===== config.mk =====
export PLATFORM = asap7
export DESIGN_NAME = dmem_arbiter_flat
export DESIGN_NICKNAME = d
export VERILOG_FILES = /design/src/rtl/dmem_arbiter_if.sv /design/src/rtl/dmem_arbiter.sv /design/src/flat_wrapper.sv
export SDC_FILE = /design/constraint.sdc
export NUM_CORES = 1
export LEC_CHECK = 0
export BUFFER_PORTS_ARGS = -buffer_cell BUFx3_ASAP7_75t_R
export CAP_MARGIN = 20
export CORE_MARGIN = 1.5
export CORE_UTILIZATION = 40
export CORNER = WC
export CTS_BUF_LIST = BUFx4_ASAP7_75t_R BUFx8_ASAP7_75t_R
export DETAILED_ROUTE_END_ITERATION = 10
export HOLD_SLACK_MARGIN = 8.0
export MAX_ROUTING_LAYER = M5
export PLACE_DENSITY_LB_ADDON = 0.1
export SKIP_LAST_GASP = 1
export SYNTH_ARGS = -nofsm -noshare
export SYNTH_HDL_FRONTEND = slang
export SYNTH_SLANG_ARGS = --single-unit

===== constraint.sdc =====
# times in ps, capacitances in fF
create_clock -name clk -period 900 [get_ports clk]
set_clock_uncertainty 5 [all_clocks]
set_input_delay 45 -clock clk [delete_from_list [all_inputs] [get_ports clk]]
set_output_delay 45 -clock clk [all_outputs]
set_load 2 [all_outputs]

===== src/rtl/dmem_arbiter_if.sv =====
// Bundle of core, debug and memory-side signals around the data-memory arbiter.
// The slave view belongs to the arbiter and the master view to its environment.
interface dmem_arbiter_if;
  logic        c_req;
  logic        c_we;
  logic [2:0]  c_funct3;
  logic [31:0] c_addr;
  logic [31:0] c_wdata;
  logic        c_gnt;
  logic        c_rvalid;
  logic        c_err;
  logic [31:0] c_rdata;
  logic        stall;

  logic        d_req;
  logic        d_we;
  logic [31:0] d_addr;
  logic [31:0] d_wdata;
  logic        d_gnt;
  logic        d_rvalid;
  logic        d_err;
  logic [31:0] d_rdata;

  logic        m_req;
  logic        m_we;
  logic [3:0]  m_be;
  logic [31:0] m_addr;
  logic [31:0] m_wdata;
  logic        m_ack;
  logic [31:0] m_rdata;

  modport slave (
    input  c_req, c_we, c_funct3, c_addr, c_wdata,
    output c_gnt, c_rvalid, c_err, c_rdata, stall,
    input  d_req, d_we, d_addr, d_wdata,
    output d_gnt, d_rvalid, d_err, d_rdata,
    output m_req, m_we, m_be, m_addr, m_wdata,
    input  m_ack, m_rdata
  );

  modport master (
    output c_req, c_we, c_funct3, c_addr, c_wdata,
    input  c_gnt, c_rvalid, c_err, c_rdata, stall,
    output d_req, d_we, d_addr, d_wdata,
    input  d_gnt, d_rvalid, d_err, d_rdata,
    input  m_req, m_we, m_be, m_addr, m_wdata,
    output m_ack, m_rdata
  );
endinterface


===== src/rtl/dmem_arbiter.sv =====
// Two-requester (core, debug) arbiter onto a single data-memory port with
// sub-word lane steering, alignment checking and an m_ack timeout.
module dmem_arbiter #(
  parameter int unsigned TIMEOUT = 15
) (
  input  logic          clk,
  input  logic          rst_n,
  dmem_arbiter_if.slave bus
);

  localparam int unsigned CNT_W = ($clog2(TIMEOUT + 1) > 4) ? $clog2(TIMEOUT + 1) : 4;
  localparam logic [CNT_W-1:0] CNT_LAST = CNT_W'(TIMEOUT - 1);
  localparam logic [CNT_W-1:0] CNT_ONE  = CNT_W'(1);

  typedef enum logic [1:0] {
    IDLE = 2'd0,
    BUSY = 2'd1,
    RESP = 2'd2
  } state_t;

  function automatic logic core_legal(input logic we, input logic [2:0] f3,
                                      input logic [1:0] off);
    logic ok;
    ok = 1'b0;
    case (f3)
      3'b000:  ok = 1'b1;
      3'b001:  ok = ~off[0];
      3'b010:  ok = (off == 2'b00);
      3'b100:  ok = ~we;
      3'b101:  ok = ~we & ~off[0];
      default: ok = 1'b0;
    endcase
    return ok;
  endfunction

  function automatic logic [3:0] core_be(input logic we, input logic [2:0] f3,
                                         input logic [1:0] off);
    logic [3:0] be;
    be = 4'b1111;
    if (we) begin
      case (f3)
        3'b000:  be = 4'b0001 << off;
        3'b001:  be = 4'b0011 << off;
        default: be = 4'b1111;
      endcase
    end else begin
      be = 4'b1111;
    end
    return be;
  endfunction

  state_t           state_r;
  state_t           next_state_s;
  logic             last_dbg_r;
  logic             owner_dbg_r;
  logic             we_r;
  logic [1:0]       off_r;
  logic [3:0]       be_r;
  logic [31:0]      addr_r;
  logic [31:0]      wdata_r;
  logic [31:0]      rdata_r;
  logic             err_r;
  logic [CNT_W-1:0] cnt_r;

  logic        pick_dbg_s;
  logic        c_gnt_s;
  logic        d_gnt_s;
  logic        sel_we_s;
  logic [31:0] sel_addr_s;
  logic [31:0] sel_wdata_s;
  logic        sel_legal_s;
  logic [3:0]  sel_be_s;
  logic        c_rvalid_s;
  logic        d_rvalid_s;

  // Arbitration, request selection and next-state decode
  always_comb begin
    next_state_s = state_r;
    c_gnt_s      = 1'b0;
    d_gnt_s      = 1'b0;
    pick_dbg_s   = bus.d_req & (~bus.c_req | ~last_dbg_r);
    sel_we_s     = bus.c_we;
    sel_addr_s   = bus.c_addr;
    sel_wdata_s  = bus.c_wdata;
    sel_legal_s  = 1'b0;
    sel_be_s     = 4'b1111;
    if (pick_dbg_s) begin
      sel_we_s    = bus.d_we;
      sel_addr_s  = bus.d_addr;
      sel_wdata_s = bus.d_wdata;
      sel_legal_s = (bus.d_addr[1:0] == 2'b00);
      sel_be_s    = 4'b1111;
    end else begin
      sel_legal_s = core_legal(bus.c_we, bus.c_funct3, bus.c_addr[1:0]);
      sel_be_s    = core_be(bus.c_we, bus.c_funct3, bus.c_addr[1:0]);
    end
    case (state_r)
      IDLE: begin
        // no grant while reset is held, since the capture would be discarded
        if ((bus.c_req | bus.d_req) & rst_n) begin
          c_gnt_s      = ~pick_dbg_s;
          d_gnt_s      = pick_dbg_s;
          next_state_s = sel_legal_s ? BUSY : RESP;
        end else begin
          next_state_s = IDLE;
        end
      end
      BUSY: begin
        if (bus.m_ack) begin
          next_state_s = RESP;
        end else if (cnt_r == CNT_LAST) begin
          next_state_s = RESP;
        end else begin
          next_state_s = BUSY;
        end
      end
      RESP:    next_state_s = IDLE;
      default: next_state_s = IDLE;
    endcase
  end

  // State register plus request capture, response capture and timeout count
  always_ff @(posedge clk) begin
    if (!rst_n) begin
      state_r     <= IDLE;
      last_dbg_r  <= 1'b1;
      owner_dbg_r <= 1'b0;
      we_r        <= 1'b0;
      off_r       <= 2'b00;
      be_r        <= 4'b0000;
      addr_r      <= 32'h0000_0000;
      wdata_r     <= 32'h0000_0000;
      rdata_r     <= 32'h0000_0000;
      err_r       <= 1'b0;
      cnt_r       <= '0;
    end else begin
      state_r <= next_state_s;
      case (state_r)
        IDLE: begin
          if (c_gnt_s | d_gnt_s) begin
            owner_dbg_r <= pick_dbg_s;
            last_dbg_r  <= pick_dbg_s;
            we_r        <= sel_we_s;
            off_r       <= sel_addr_s[1:0];
            be_r        <= sel_be_s;
            addr_r      <= {sel_addr_s[31:2], 2'b00};
            wdata_r     <= sel_wdata_s << {sel_addr_s[1:0], 3'b000};
            rdata_r     <= 32'h0000_0000;
            err_r       <= ~sel_legal_s;
            cnt_r       <= '0;
          end
        end
        BUSY: begin
          // an ack on the final allowed cycle still counts as success
          if (bus.m_ack) begin
            err_r   <= 1'b0;
            rdata_r <= we_r ? 32'h0000_0000 : (bus.m_rdata >> {off_r, 3'b000});
          end else begin
            cnt_r <= cnt_r + CNT_ONE;
            if (cnt_r == CNT_LAST) begin
              err_r <= 1'b1;
            end
          end
        end
        default: begin
        end
      endcase
    end
  end

  assign c_rvalid_s   = (state_r == RESP) & ~owner_dbg_r;
  assign d_rvalid_s   = (state_r == RESP) & owner_dbg_r;

  assign bus.c_gnt    = c_gnt_s;
  assign bus.d_gnt    = d_gnt_s;
  assign bus.c_rvalid = c_rvalid_s;
  assign bus.d_rvalid = d_rvalid_s;
  assign bus.c_err    = c_rvalid_s & err_r;
  assign bus.d_err    = d_rvalid_s & err_r;
  assign bus.c_rdata  = c_rvalid_s ? rdata_r : 32'h0000_0000;
  assign bus.d_rdata  = d_rvalid_s ? rdata_r : 32'h0000_0000;
  assign bus.stall    = bus.c_req & ~c_rvalid_s;

  assign bus.m_req    = (state_r == BUSY);
  assign bus.m_we     = (state_r == BUSY) & we_r;
  assign bus.m_be     = be_r;
  assign bus.m_addr   = addr_r;
  assign bus.m_wdata  = wdata_r;

endmodule

===== src/flat_wrapper.sv =====
// flat-port wrapper written by rule: the top's interface ports become plain ports
module dmem_arbiter_flat 
#(
  parameter int unsigned TIMEOUT = 15
)
  (clk, rst_n, bus_c_req, bus_c_we, bus_c_funct3, bus_c_addr, bus_c_wdata, bus_c_gnt, bus_c_rvalid, bus_c_err, bus_c_rdata, bus_stall, bus_d_req, bus_d_we, bus_d_addr, bus_d_wdata, bus_d_gnt, bus_d_rvalid, bus_d_err, bus_d_rdata, bus_m_req, bus_m_we, bus_m_be, bus_m_addr, bus_m_wdata, bus_m_ack, bus_m_rdata);
  dmem_arbiter_if bus_i ();
  input  logic clk;
  input  logic rst_n;
  input wire logic [$bits(bus_i.c_req)-1:0] bus_c_req;
  input wire logic [$bits(bus_i.c_we)-1:0] bus_c_we;
  input wire logic [$bits(bus_i.c_funct3)-1:0] bus_c_funct3;
  input wire logic [$bits(bus_i.c_addr)-1:0] bus_c_addr;
  input wire logic [$bits(bus_i.c_wdata)-1:0] bus_c_wdata;
  output wire logic [$bits(bus_i.c_gnt)-1:0] bus_c_gnt;
  output wire logic [$bits(bus_i.c_rvalid)-1:0] bus_c_rvalid;
  output wire logic [$bits(bus_i.c_err)-1:0] bus_c_err;
  output wire logic [$bits(bus_i.c_rdata)-1:0] bus_c_rdata;
  output wire logic [$bits(bus_i.stall)-1:0] bus_stall;
  input wire logic [$bits(bus_i.d_req)-1:0] bus_d_req;
  input wire logic [$bits(bus_i.d_we)-1:0] bus_d_we;
  input wire logic [$bits(bus_i.d_addr)-1:0] bus_d_addr;
  input wire logic [$bits(bus_i.d_wdata)-1:0] bus_d_wdata;
  output wire logic [$bits(bus_i.d_gnt)-1:0] bus_d_gnt;
  output wire logic [$bits(bus_i.d_rvalid)-1:0] bus_d_rvalid;
  output wire logic [$bits(bus_i.d_err)-1:0] bus_d_err;
  output wire logic [$bits(bus_i.d_rdata)-1:0] bus_d_rdata;
  output wire logic [$bits(bus_i.m_req)-1:0] bus_m_req;
  output wire logic [$bits(bus_i.m_we)-1:0] bus_m_we;
  output wire logic [$bits(bus_i.m_be)-1:0] bus_m_be;
  output wire logic [$bits(bus_i.m_addr)-1:0] bus_m_addr;
  output wire logic [$bits(bus_i.m_wdata)-1:0] bus_m_wdata;
  input wire logic [$bits(bus_i.m_ack)-1:0] bus_m_ack;
  input wire logic [$bits(bus_i.m_rdata)-1:0] bus_m_rdata;
  assign bus_i.c_req = bus_c_req;
  assign bus_i.c_we = bus_c_we;
  assign bus_i.c_funct3 = bus_c_funct3;
  assign bus_i.c_addr = bus_c_addr;
  assign bus_i.c_wdata = bus_c_wdata;
  assign bus_c_gnt = bus_i.c_gnt;
  assign bus_c_rvalid = bus_i.c_rvalid;
  assign bus_c_err = bus_i.c_err;
  assign bus_c_rdata = bus_i.c_rdata;
  assign bus_stall = bus_i.stall;
  assign bus_i.d_req = bus_d_req;
  assign bus_i.d_we = bus_d_we;
  assign bus_i.d_addr = bus_d_addr;
  assign bus_i.d_wdata = bus_d_wdata;
  assign bus_d_gnt = bus_i.d_gnt;
  assign bus_d_rvalid = bus_i.d_rvalid;
  assign bus_d_err = bus_i.d_err;
  assign bus_d_rdata = bus_i.d_rdata;
  assign bus_m_req = bus_i.m_req;
  assign bus_m_we = bus_i.m_we;
  assign bus_m_be = bus_i.m_be;
  assign bus_m_addr = bus_i.m_addr;
  assign bus_m_wdata = bus_i.m_wdata;
  assign bus_i.m_ack = bus_m_ack;
  assign bus_i.m_rdata = bus_m_rdata;
  dmem_arbiter #(.TIMEOUT(TIMEOUT)) u_core (.clk(clk), .rst_n(rst_n), .bus(bus_i));
endmodule

# Yosys cells after proc, flatten, opt, wreduce, memory -nomap -nowiden

Cells that the tools add are included.

Flip-flop bits (word level): 110
Latch bits: 0
Memory bits (writable): 0
Memory bits (read-only): 0
Input port bits: 170
Output and inout bits: 141
Word-level logic and storage cells: 86
Memories: 0

Add/subtract/negate cells: 1
$mul: 0
Div/mod/pow operators: 0
Order comparisons: 0
Equal/unequal tests: 11
Shifts and indexed selects: 4
Mux-type cells: 30
Bitwise gates (word level): 20
Reductions and logical operators: 9

Operator list:

| cell                | number |
|---|---|
| $mux 32             | 7 |
| $pmux 32 s2         | 1 |
| $shl 32x5->32       | 1 |
| $shr 32x5->32       | 1 |
| $mux 4              | 4 |
| $pmux 4 s2          | 2 |
| $and 1x1->1         | 9 |
| $mux 1              | 9 |
| $reduce_and 3->1    | 3 |
| $mux 2              | 4 |
| $not 1->1           | 8 |
| $eq 3x3->1 const B  | 2 |
| $logic_not 2->1     | 3 |
| $pmux 1 s5          | 1 |
| $add 4x1->4 const B | 1 |
| $eq 4x4->1 const B  | 1 |
| $ne 2x1->1 const B  | 2 |
| $pmux 2 s2          | 1 |
| $shl 1x2->4 const A | 1 |
| $shl 2x2->4 const A | 1 |
| $eq 3x1->1 const B  | 1 |
| $eq 3x2->1 const B  | 1 |
| $logic_not 3->1     | 1 |
| $ne 3x1->1 const B  | 1 |
| other kinds (7)     | 9 |

# Logic depth before layout (Yosys ltp)

Gate-level depths: netlist of run 1.

Depth in word-level cells: 9
Mapped depth: 8
Gate-level depth less buffers: 6

# Worst setup path after synthesis of run 1

Ideal clock, no wire load.

Kind: register to register
Start point: reg u_core.state_r[0]
End point: reg u_core.rdata_r[14]
Setup time: 28.1 ps
Arrival: 360.4 ps
Data required time: 866.9 ps
Slack: 506.5 ps
Stages on the path, launching flop included: 8
Path buffers: 2
Clock period less this slack: 393.5 ps
Cell sequence: DFFHQNx1 > OA211x2 > AO21x1 > BUFx6f > NAND2x2 > BUFx6f > AO22x1 > AND2x2

Longest elaborated chain between the ends: 5
Elaborated cells on any way between the ends: 10
Classes of those cells: eq/ne: 3; mux: 3; bitwise: 1; reduce/logical: 3

RTL lines:

| item                       | line                                    | RTL |
|---|---|---|
| from (decl)                | dmem_arbiter.sv:52                      | `state_t state_r;` |
| from (signal assigned)     | dmem_arbiter.sv:137                     | `state_r <= next_state_s;` |
| $logic_not 2->1            | dmem_arbiter.sv:97, dmem_arbiter.sv:138 |  |
| $mux 1                     | dmem_arbiter.sv:97                      | `case (state_r)` |
| $or 1x1->1                 | dmem_arbiter.sv:140                     | `if (c_gnt_s \| d_gnt_s) begin` |
| $ne 2x1->1 (no line)       | --                                      |  |
| $reduce_and 3->1 (no line) | --                                      |  |
| to (signal assigned)       | dmem_arbiter.sv:157                     | `rdata_r <= we_r ? 32'h0000_0000 : (bus.m_rdata >> {off_r, 3'b000});` |
| to (decl)                  | dmem_arbiter.sv:61                      | `logic [31:0] rdata_r;` |

Several ways; a longest one is shown, not always the timed one.
A chain may end at the register's enable or synchronous reset.

# Worst setup path in the final report of run 1

Start point: reg u_core.state_r[1]
End point: out bus_d_rdata[25]

Longest elaborated chain between the ends: 3

RTL lines:

| item        | line                | RTL |
|---|---|---|
| $eq 2x2->1  | dmem_arbiter.sv:172 | `assign d_rvalid_s = (state_r == RESP) & owner_dbg_r;` |
| $and 1x1->1 | dmem_arbiter.sv:172 |  |
| $mux 32     | dmem_arbiter.sv:181 | `assign bus.d_rdata = d_rvalid_s ? rdata_r : 32'h0000_0000;` |
| to (decl)   | flat_wrapper.sv:27  | `output wire logic [$bits(bus_i.d_rdata)-1:0] bus_d_rdata;` |

No other way between the ends.

==> results of run 1 <==
[worst paths after layout]
path | startpoint | end
max | u_core.state_r[1]$_SDFF_PN0_ | bus_d_rdata[25]
min | bus_m_ack | u_core.cnt_r[1]$_SDFFE_PN0P_
max reg2reg | u_core.last_dbg_r$_SDFFE_PN1P_ | u_core.bus.m_addr[30]$_SDFFE_PN0P_
min reg2reg | u_core.bus.m_wdata[24]$_SDFFE_PN0P_ | u_core.bus.m_wdata[24]$_SDFFE_PN0P_
[cell families after synthesis]
kind of cell	share of synthesized area, %
AOI/OAI and AO/OA	32.2
xor gates and xnor gates	0.299
buffers and inverters	12.8
DFF	29.9
other	0.0408
and+or+nand+nor	24.8
[layout by cell type (no fill, tap or decap), types with 2 or more instances in the layout]
cell	netlist	layout
AOI211x1	9	9
NOR2x1	77	77
AO222x2	30	30
OA31x2	8	8
OR4x1	18	18
AND3x1	27	27
AND4x1	4	4
OA21x2	46	46
AO21x1	74	74
OAI21x1	12	12
BUFx3	16	310
BUFx2	70	110
OA211x2	61	61
INVx6	0	2
NOR3x1	2	2
AO22x1	17	17
AOI21x1	25	25
INVx1	133	131
BUFx4	0	9
TIELOx1	1	2
OR3x1	15	15
OR2x2	10	10
AO32x1	9	9
AND2x4	2	2
NAND2x1	59	59
DFFHQNx1	110	109
INVx2	1	4
AND2x2	76	76
[flip-flops by register name, summed over array words and instances, names as in the netlist]
register / cells
u_core.bus.m_be: 4
u_core.bus.m_wdata: 32
u_core.bus.m_addr: 30
u_core.cnt_r: 4
u_core.rdata_r: 32
u_core.we_r: 1
u_core.owner_dbg_r: 1
u_core.last_dbg_r: 1
u_core.off_r: 2
u_core.err_r: 1
u_core.state_r: 2
[layer usage]
layer / wire length [µm] / track usage (%) / vias to the layer above / share of wire [%]
M4: 293 / 3.74 / 168 / 9.3
M3: 1440 / 18.8 / 556 / 45
M5: 230 / 4.01 / 0 / 7.3
M7: 0 / - / - / 0
M1: - / - / 3817 / -
M2: 1200 / 21.6 / 4887 / 38
M6: 0 / - / 0 / 0
[critical path, delay by kind of cell (launching register included)]
kind	cells	cell delay (ps)
buffers and inverters	3	236
and+or+nand+nor	2	146
DFF	1	93
[through the flow]
step                hold slack, ps  cell area, µm²
floorplan                     74.9             107
global placement              93.5             131
detailed placement            92.9             131
CTS                           8.12             140
global route                  8.54             141
finish                        13.9             141
[layout make-up]
class,count,area (µm²)
multi-input combinational,588,61.4
fill,1510,124
inverter,134,5.90
tie,2,0.0875
clock inverter,7,1.66
timing repair buffer,421,35.3
tap,120,3.50
clock buffer,9,0.919
sequential,110,32.1
[power breakdown]
part           total [µW]  switching (µW)  leakage, µW  internal [µW]
clock                65.1            45.1       0.0308           19.9
sequential            131            5.60        0.291            125
combinational         113            51.3         1.62           60.1
total                 309             102         1.94            205
==> run metrics, run 1 <==
status finished clean; DR vias/cell around 6.8; crit path DAT around 600 ps; R2R setup slack about 320 ps; Avg Inst Size Synth roughly 0.12 µm²; # port buffers 308; sequential fraction of the synthesis area between 20 and 30%; top cell type's share of synthesized area between 20 and 30%; crit path time final ~650 ps; count leader, synth INVx1; pins over their slew limit 0; unrepaired setup endpoints after global routing no; drc violations 0; DR pass1 iterations 4; CP Capture Type output pin; Site Rows 60; grt ovf 0; Worst Max-Slew Pin Slew about 260 ps; leading post-synthesis cells by cell area DFFHQNx1 (30%), OA211x2 (6.6%), NOR2x1 (6.3%); Finished Core Util a little over half; post-route ant nets 0; H-tree depth 3; DIE HEIGHT 19.4 µm; CP Cell Sequence BUFx2 > OR3x1 > BUFx3 > NOR2x1 > BUFx3; setup ws final between 200 and 300 ps; DRT Wirelength 3170 µm; Synth Cell Area 107 µm²; FFs w/ async S/R, synth 0%; Core Region around 270 µm²; Crit path required time 850 ps; Layout area overhead 31.3%; CP max stage cell BUFx3; Max Cap Viol 0; final critical-path share of the clock period between 70% and 80%; Worst setup SP type flip-flop; Placed Cells 1272; CP max FO 25; Power Dens Cells 2200 nW/µm²; fmax between 1500 and 2000 MHz; vias 9428; WL/cell 2.28 µm; Finished Layout Cells 1391; VDD IR max between 1 and 1.5 mV; Hold Path Stages 4; total track usage 12.8%; DP Wirelength between 2000 and 2500 µm; Worst-Skew Late Latency roughly 100 ps; Pleak just under 2 µW; share of post-route cells with drive strength above 1 between 50% and 60%; Setup violations, final 0; slowest stage delay, CP between 100 and 150 ps; post-CTS setup buffer count 0; distinct cell type count after synthesis 36; number of synthesized register bits 110; top cells by count, synth INVx1 (133), DFFHQNx1 (110), NOR2x1 (77), AND2x2 (76), AO21x1 (74); Setup Crit Path Kind flip-flop to output pin; Worst-path clk slew approximately 53 ps; TritonCTS clock tree built; HP Class primary input to flip-flop; Num CTS Buffers 9; Pwr Total about 310 µW; Final nets about 1.4k; Post-CTS Hold Buffers 94; Die ar. between 300 and 400 µm²; post-CTS sizing 0; area leader, netlist DFFHQNx1; RD Place Congestion between 0.6 and 0.7; Clock Sinks 110; I/O Pins between 300 and 400; clock root buffer BUFx4; Die X slightly below 20 µm; vias in the first global route about 8.9k; CTS Buffer Depth 2; Max-slew headroom a little under a fifth; Iteration-0 DRC Markers between 200 and 250; largest net degree at the start of global routing a little under 60; Hold Vio Cnt, Final 0; Place WS around 330 ps; cells on worst reg2reg path 7; Crit path top cell by count BUFx3; initial core utilization 40.5%; Gate Count Post-Synth about 930; yosys warns 1; ant diodes 0; setup TNS 0 ps; global-route wire length before repair around 4700 µm; top_reg_cell synth DFFHQNx1
(Power assumes the default switching activity.)
==> run 2, diff against run 1 <==
==> constraint.sdc (replaced) <==
# times in ps, capacitances in fF
create_clock -name clk -period 570 [get_ports clk]
set_clock_uncertainty 5 [all_clocks]
set_input_delay 28.5 -clock clk [delete_from_list [all_inputs] [get_ports clk]]
set_output_delay 28.5 -clock clk [all_outputs]
set_load 2 [all_outputs]
==> run 2 against run 1 <==
Net effect:
- via count increased by 6.8%
- clock power increased by 52%
- highest routed layer unchanged
- utilization increased by 3.3 points
- first-iteration DRC count increased by 5.7%
- sequential cell count unchanged
- global-route usage increased by 0.51 points
==> run metrics, run 2 (synthesized netlist as in run 1, its figures left out) <==
drc violations 0 (unchanged); Power Dens Cells 3340 nW/µm² (was 2200 nW/µm²); clock root buffer BUFx4 (unchanged); Hold Vio Cnt, Final 0 (unchanged); area of the multi-input gates 61.4 µm² (unchanged); Setup Crit Path Kind flip-flop to output pin (unchanged); setup TNS 0 ps (unchanged); crit path time final around 540 ps; Worst-Skew Late Latency 100 ps (was 103 ps); Sw Ratio 32.5% (was 33.0%); DR vias/cell 6.65 (was 6.78); DP Wirelength 2450 µm (was 2420 µm); Clock Sinks 110 (unchanged); Final nets 1559 (was 1436); Iteration-0 DRC Markers 223 (was 211); initial core utilization 40.5% (unchanged); DRT Wirelength 3330 µm (was 3170 µm); share of post-route cells with drive strength above 1 57.6% (was 53.5%); TritonCTS clock tree built (unchanged); Core Region 265 µm² (unchanged); Place WS 117 ps (was 332 ps); Setup violations, final 0 (unchanged); CP Capture Type output pin (unchanged); Comb pwr share 39.0% (was 36.5%); H-tree depth 3 (unchanged); largest net degree at the start of global routing 74 (was 59); vias in the first global route 9502 (was 8861); post-CTS sizing 0 (unchanged); Max-slew headroom 18.8% (was 18.3%); ant diodes 0 (unchanged); Crit path required time 537 ps (was 850 ps); RD Place Congestion 0.591 (was 0.612); WL/cell 2.20 µm (was 2.28 µm); grt ovf 0 (unchanged); Max Cap Viol 0 (unchanged); CP max FO 35 (was 25); # port buffers 308 (unchanged); sequential share of power 41.2% (was 42.4%); Die ar. 375 µm² (unchanged); global-route track usage on M3 20.1% (was 18.8%); final critical-path share of the clock period 94.4%; M2 Usage GRT 22.7% (was 21.6%); Clk pwr share 19.8% (was 21.0%); Finished Core Util 56.5% (was 53.1%); vias 10.1k (was 9428); HP Class primary input to flip-flop (unchanged); I/O Pins 311 (unchanged); Psw 162 µW (was 102 µW); CTS Buffer Depth 2 (unchanged); post-CTS setup buffer count 0 (unchanged); leading cell type in the layout, fill and taps excluded BUFx3 (unchanged); Num CTS Buffers 9 (unchanged); DIE HEIGHT 19.4 µm (unchanged); global-route wire length before repair 4890 µm (was 4670 µm); setup ws final 32.0 ps (was 253 ps); pins over their slew limit 0 (unchanged); post-route ant nets 0 (unchanged); total track usage 13.3% (was 12.8%); status finished clean (unchanged); crit path DAT 504 ps (was 597 ps); unrepaired setup endpoints after global routing no (unchanged); VDD IR max 1.84 mV (was 1.25 mV); CP Cell Sequence BUFx2 > OR3x1 > BUFx5 > NOR2x1 > BUFx3 (was BUFx2 > OR3x1 > BUFx3 > NOR2x1 > BUFx3); fmax approximately 1900 MHz; Layout area overhead 39.5% (was 31.3%); gr busiest metal M2 (unchanged); most frequent cells in the layout BUFx3 (310), BUFx2 (227), INVx1 (131) (was BUFx3 (310), INVx1 (131), BUFx2 (110)); Worst Max-Slew Pin Slew 260 ps (was 261 ps); Worst-path clk slew 51 ps (was 53 ps); register area 32.1 µm² (unchanged); DR pass1 iterations 4 (unchanged); GR Util M4 2.73% (was 3.74%); CP max stage cell DFFHQNx1 (was BUFx3); Site Rows 60 (unchanged); Pleak 2.09 µW (was 1.94 µW); Pint 335 µW (was 205 µW); Worst setup SP type flip-flop (unchanged); final hold slack 12.7 ps (was 13.9 ps); # fillers 1561 (was 1510); Die X 19.4 µm (unchanged); slowest stage delay, CP 92 ps (was 110 ps)
[run 2: changes by cell type in the layout (fill, tap and decap cells not counted)]
cell          delta
BUFx2          +117
BUFx5            +3
BUFx6f           +3
BUFx4            +1
CKINVDCx11       -1
CKINVDCx5p33     -1
INVx2            -1
INVx3            +1
INVx4            +1
INVx5            +1
INVx6            -1
[run 2: worst paths after layout]
path	from	to	slack (ps)	depth (start not counted)
hold / removal	rst_n	u_core.owner_dbg_r$_SDFFE_PN0P_	13	4
hold reg to reg	u_core.bus.m_wdata[26]$_SDFFE_PN0P_	u_core.bus.m_wdata[26]$_SDFFE_PN0P_	95	2
setup / recovery	u_core.state_r[1]$_SDFF_PN0_	bus_c_rdata[30]	32	5
setup reg to reg	u_core.state_r[0]$_SDFF_PN0_	u_core.bus.m_addr[5]$_SDFFE_PN0P_	78	7
[run 2: what timing repair did]
| item | CTS | global route |
|---|---|---|
| setup endpoints to repair | 0 | 0 |
| hold endpoints to repair | 91 | 12 |
| hold buffers | 206 | 12 |
[run 2: power groups by stage]
stage          combinational [µW]  sequential, µW  clock [µW]
2_1_floorplan                 124             211           0
3_3_place_gp                  168             214           0
5_1_grt                       204             207         105
6_report                      195             206        99.1
4_1_cts                       194             206         101
3_5_place_dp                  167             214           0
[run 2: metrics by stage]
step           cells  total power, µW  instance area (µm²)
6_report        1514              500                  150
5_1_grt         1514              516                  150
4_1_cts         1502              500                  149
3_5_place_dp    1280              381                  132
3_3_place_gp    1280              381                  132
2_1_floorplan    929              335                  107
[run 2: metal layers]
metal	share of wire, %	routed length, µm
M2	38	1250
M3	46	1530
M4	8.8	293
M5	7.4	247
M6	0	0
M7	0	0
[run 2: final cells by class]
class,instances,share of cell area (%)
repair buffers,544,29.8
flip-flops and latches,110,21.4
clock inverters,6,0.701
tie cells,2,0.0585
well taps,120,2.34
multi-input cells,588,41.1
clock buffers,10,0.682
inverters,134,3.95
[run 2: critical path, delay by kind of cell (launching register included)]
family	cells	cell delay, ps
simple gates	2	84
buf+inv	3	197
flops	1	92
==> run 3, diff against run 2 <==
--- a/config.mk
+++ b/config.mk
@@ -7,6 +7,7 @@
 export LEC_CHECK = 0
 export BUFFER_PORTS_ARGS = -buffer_cell BUFx3_ASAP7_75t_R
 export CAP_MARGIN = 20
+export CORE_ASPECT_RATIO = 0.6
 export CORE_MARGIN = 1.5
 export CORE_UTILIZATION = 40
 export CORNER = WC
==> run 3 against run 2 <==
Net effect:
- combinational power is 3% higher
- wire length up 10%
- sequential power hardly changed
- fmax fell by 1.7%
- worst hold slack better by 1.0 ps
- clock power about the same
==> run metrics, run 3 (synthesized netlist as in run 1, its figures left out) <==
DP Wirelength 2750 µm (was 2450 µm); Core Region 262 µm² (was 265 µm²); Worst-path clk slew 57 ps (was 51 ps); Iteration-0 DRC Markers 264 (was 223); VDD IR max 1.70 mV (was 1.84 mV); DR pass1 iterations 4 (unchanged); Hold Path Stages 3 (was 4); Clk pwr share 19.8% (about the same); largest net degree at the start of global routing 77 (was 74); Max-slew headroom 23.6% (was 18.8%); DRT Wirelength 3670 µm (was 3330 µm); Max Cap Viol 0 (unchanged); TritonCTS clock tree built (unchanged); R2R setup slack 42 ps (was 78 ps); Setup Crit Path Kind flip-flop to output pin (unchanged); pins over their slew limit 0 (unchanged); HP Class primary input to flip-flop (unchanged); Hold Vio Cnt, Final 0 (unchanged); Crit Reg-Reg Startpoint u_core.last_dbg_r$_SDFFE_PN1P_ (was u_core.state_r[0]$_SDFF_PN0_); DIE HEIGHT 15.7 µm (was 19.4 µm); Crit path top cell by count BUFx3; CP Cell Sequence OA21x2 > NAND2x1 > INVx1 > BUFx3 > BUFx3 (was BUFx2 > OR3x1 > BUFx5 > NOR2x1 > BUFx3); CP Capture Type output pin (unchanged); sequential share of power 40.6% (was 41.2%); post-route ant nets 0 (unchanged); unrepaired setup endpoints after global routing no (unchanged); H-tree depth 3 (unchanged); Min-Delay Endpoint u_core.cnt_r[0]$_SDFFE_PN0P_ (was u_core.owner_dbg_r$_SDFFE_PN0P_); Clock Sinks 110 (unchanged); Power Dens Cells 3360 nW/µm² (was 3340 nW/µm²); drc violations 0 (unchanged); setup TNS 0 ps (unchanged); I/O Pins 311 (unchanged); Psw 168 µW (was 162 µW); ant diodes 0 (unchanged); fmax 1830 MHz (was 1860 MHz); Critical path buffers and inverters 3 (unchanged); CTS Buffer Depth 2 (unchanged); global-route wire length before repair 5390 µm (was 4890 µm); Setup violations, final 0 (unchanged); grt ovf 0 (unchanged); Sw Ratio 33.2% (was 32.5%); Site Rows 46 (was 60); CP max FO 32 (was 35); Finished Layout Cells 1507 (was 1514); Crit path required time 537 ps (about the same); M2 Usage GRT 28.1% (was 22.7%); Placed Cells 1256 (was 1280); Pwr Total 506 µW (was 500 µW); Comb pwr share 39.6% (was 39.0%); Die ar. 379 µm² (was 375 µm²); clock root buffer BUFx4 (unchanged); vias in the first global route 9615 (was 9502); Worst Max-Slew Pin Slew 245 ps (was 260 ps); final hold slack 13.7 ps (was 12.7 ps); Die X 24.1 µm (was 19.4 µm); GR Util M4 5.11% (was 2.73%); crit path time final 547 ps (was 538 ps); total track usage 14.6% (was 13.3%); Worst setup SP type flip-flop (unchanged); Layout area overhead 40.4% (was 39.5%); # port buffers 308 (unchanged); most frequent cells in the layout BUFx3 (312), BUFx2 (247), INVx1 (131) (was BUFx3 (310), BUFx2 (227), INVx1 (131)); Pint 336 µW (was 335 µW); global-route track usage on M3 18.1% (was 20.1%); initial core utilization 40.9% (was 40.5%); status finished clean (unchanged); crit path DAT 514 ps (was 504 ps); Worst R2R End u_core.bus.m_addr[11]$_SDFFE_PN0P_ (was u_core.bus.m_addr[5]$_SDFFE_PN0P_); CP delay by family, top buffers and inverters (unchanged); Final nets 1580 (was 1559); Worst-Skew Late Latency 106 ps (was 100 ps); Pleak 2.12 µW (was 2.09 µW); Num CTS Buffers 9 (unchanged); RD Place Congestion 0.640 (was 0.591); CP max stage cell DFFHQNx1 (unchanged); gr busiest metal M2 (unchanged); vias 10.7k (was 10.1k); WL/cell 2.44 µm (was 2.20 µm); DR vias/cell 7.11 (was 6.65); leading cell type in the layout, fill and taps excluded BUFx3 (unchanged); slowest stage delay, CP 121 ps (was 92 ps); Hold Crit Start bus_d_req (was rst_n); final critical-path share of the clock period 96.0% (was 94.4%); cells on worst reg2reg path 8 (was 7); share of post-route cells with drive strength above 1 58.3% (was 57.6%)
run 3: stage by stage:
step	utilization, %	cell area (µm²)	worst slack (ps)
after floorplan	-	107	177
after global placement	50.0	131	83.1
after detailed placement	50.0	131	74.6
after CTS	57.4	150	21.3
after global routing	57.4	151	1.60
final	57.4	151	22.6
run 3: metal layers:
layer / wire (µm) / vias to the layer above
M1: - / 4105
M2: 1530 / 5559
M3: 1420 / 831
M4: 479 / 222
M5: 248 / 0
M6: 0 / 0
M7: 0 / -
run 3: final cells by class:
class,count,area [µm²]
Fill cell,1490,112
Multi-Input combinational cell,588,61.5
Timing Repair Buffer,565,46.1
Sequential cell,110,32.1
Inverter,134,5.90
Tap cell,92,2.68
Clock inverter,7,1.37
Clock buffer,9,0.919
Tie cell,2,0.0875
run 3: worst max-delay path by stage:
| stage | endpoint | start | slack, ps | depth (start not counted) |
|---|---|---|---|---|
| 5_1_grt | bus_d_gnt | u_core.last_dbg_r$_SDFFE_PN1P_ | 2 | 5 |
| 3_3_place_gp | u_core.bus.m_addr[6]$_SDFFE_PN0P_ | u_core.last_dbg_r$_SDFFE_PN1P_ | 83 | 6 |
| 6_report | bus_d_gnt | u_core.last_dbg_r$_SDFFE_PN1P_ | 23 | 5 |
| 4_1_cts | bus_d_gnt | u_core.last_dbg_r$_SDFFE_PN1P_ | 21 | 5 |
| 3_5_place_dp | u_core.bus.m_addr[5]$_SDFFE_PN0P_ | u_core.last_dbg_r$_SDFFE_PN1P_ | 75 | 6 |
| 2_1_floorplan | u_core.rdata_r[14]$_SDFFE_PN0P_ | u_core.state_r[0]$_SDFF_PN0_ | 177 | 7 |
run 3: timing repair:
| action | CTS | global route |
|---|---|---|
| pin swaps | 0 | 1 |
| gates resized for setup | 1 | 1 |
| hold buffers | 233 | 2 |
| setup buffers | 0 | 0 |
| endpoints found under the hold margin | 92 | 1 |
| gates cloned | 0 | 0 |
| endpoints found under the setup margin | 1 | 5 |
run 3: power by group through the flow:
stage / Sequential, µW / Clock (µW) / Combinational, µW
2_1_floorplan: 211 / 0 / 124
3_3_place_gp: 213 / 0 / 170
3_5_place_dp: 213 / 0 / 170
4_1_cts: 205 / 101 / 199
5_1_grt: 206 / 106 / 209
6_report: 205 / 100 / 200
run 3: worst min-delay path, stage by stage:
cell	delay, ps
BUFx3	28
OAI21x1	56
AND3x1	39
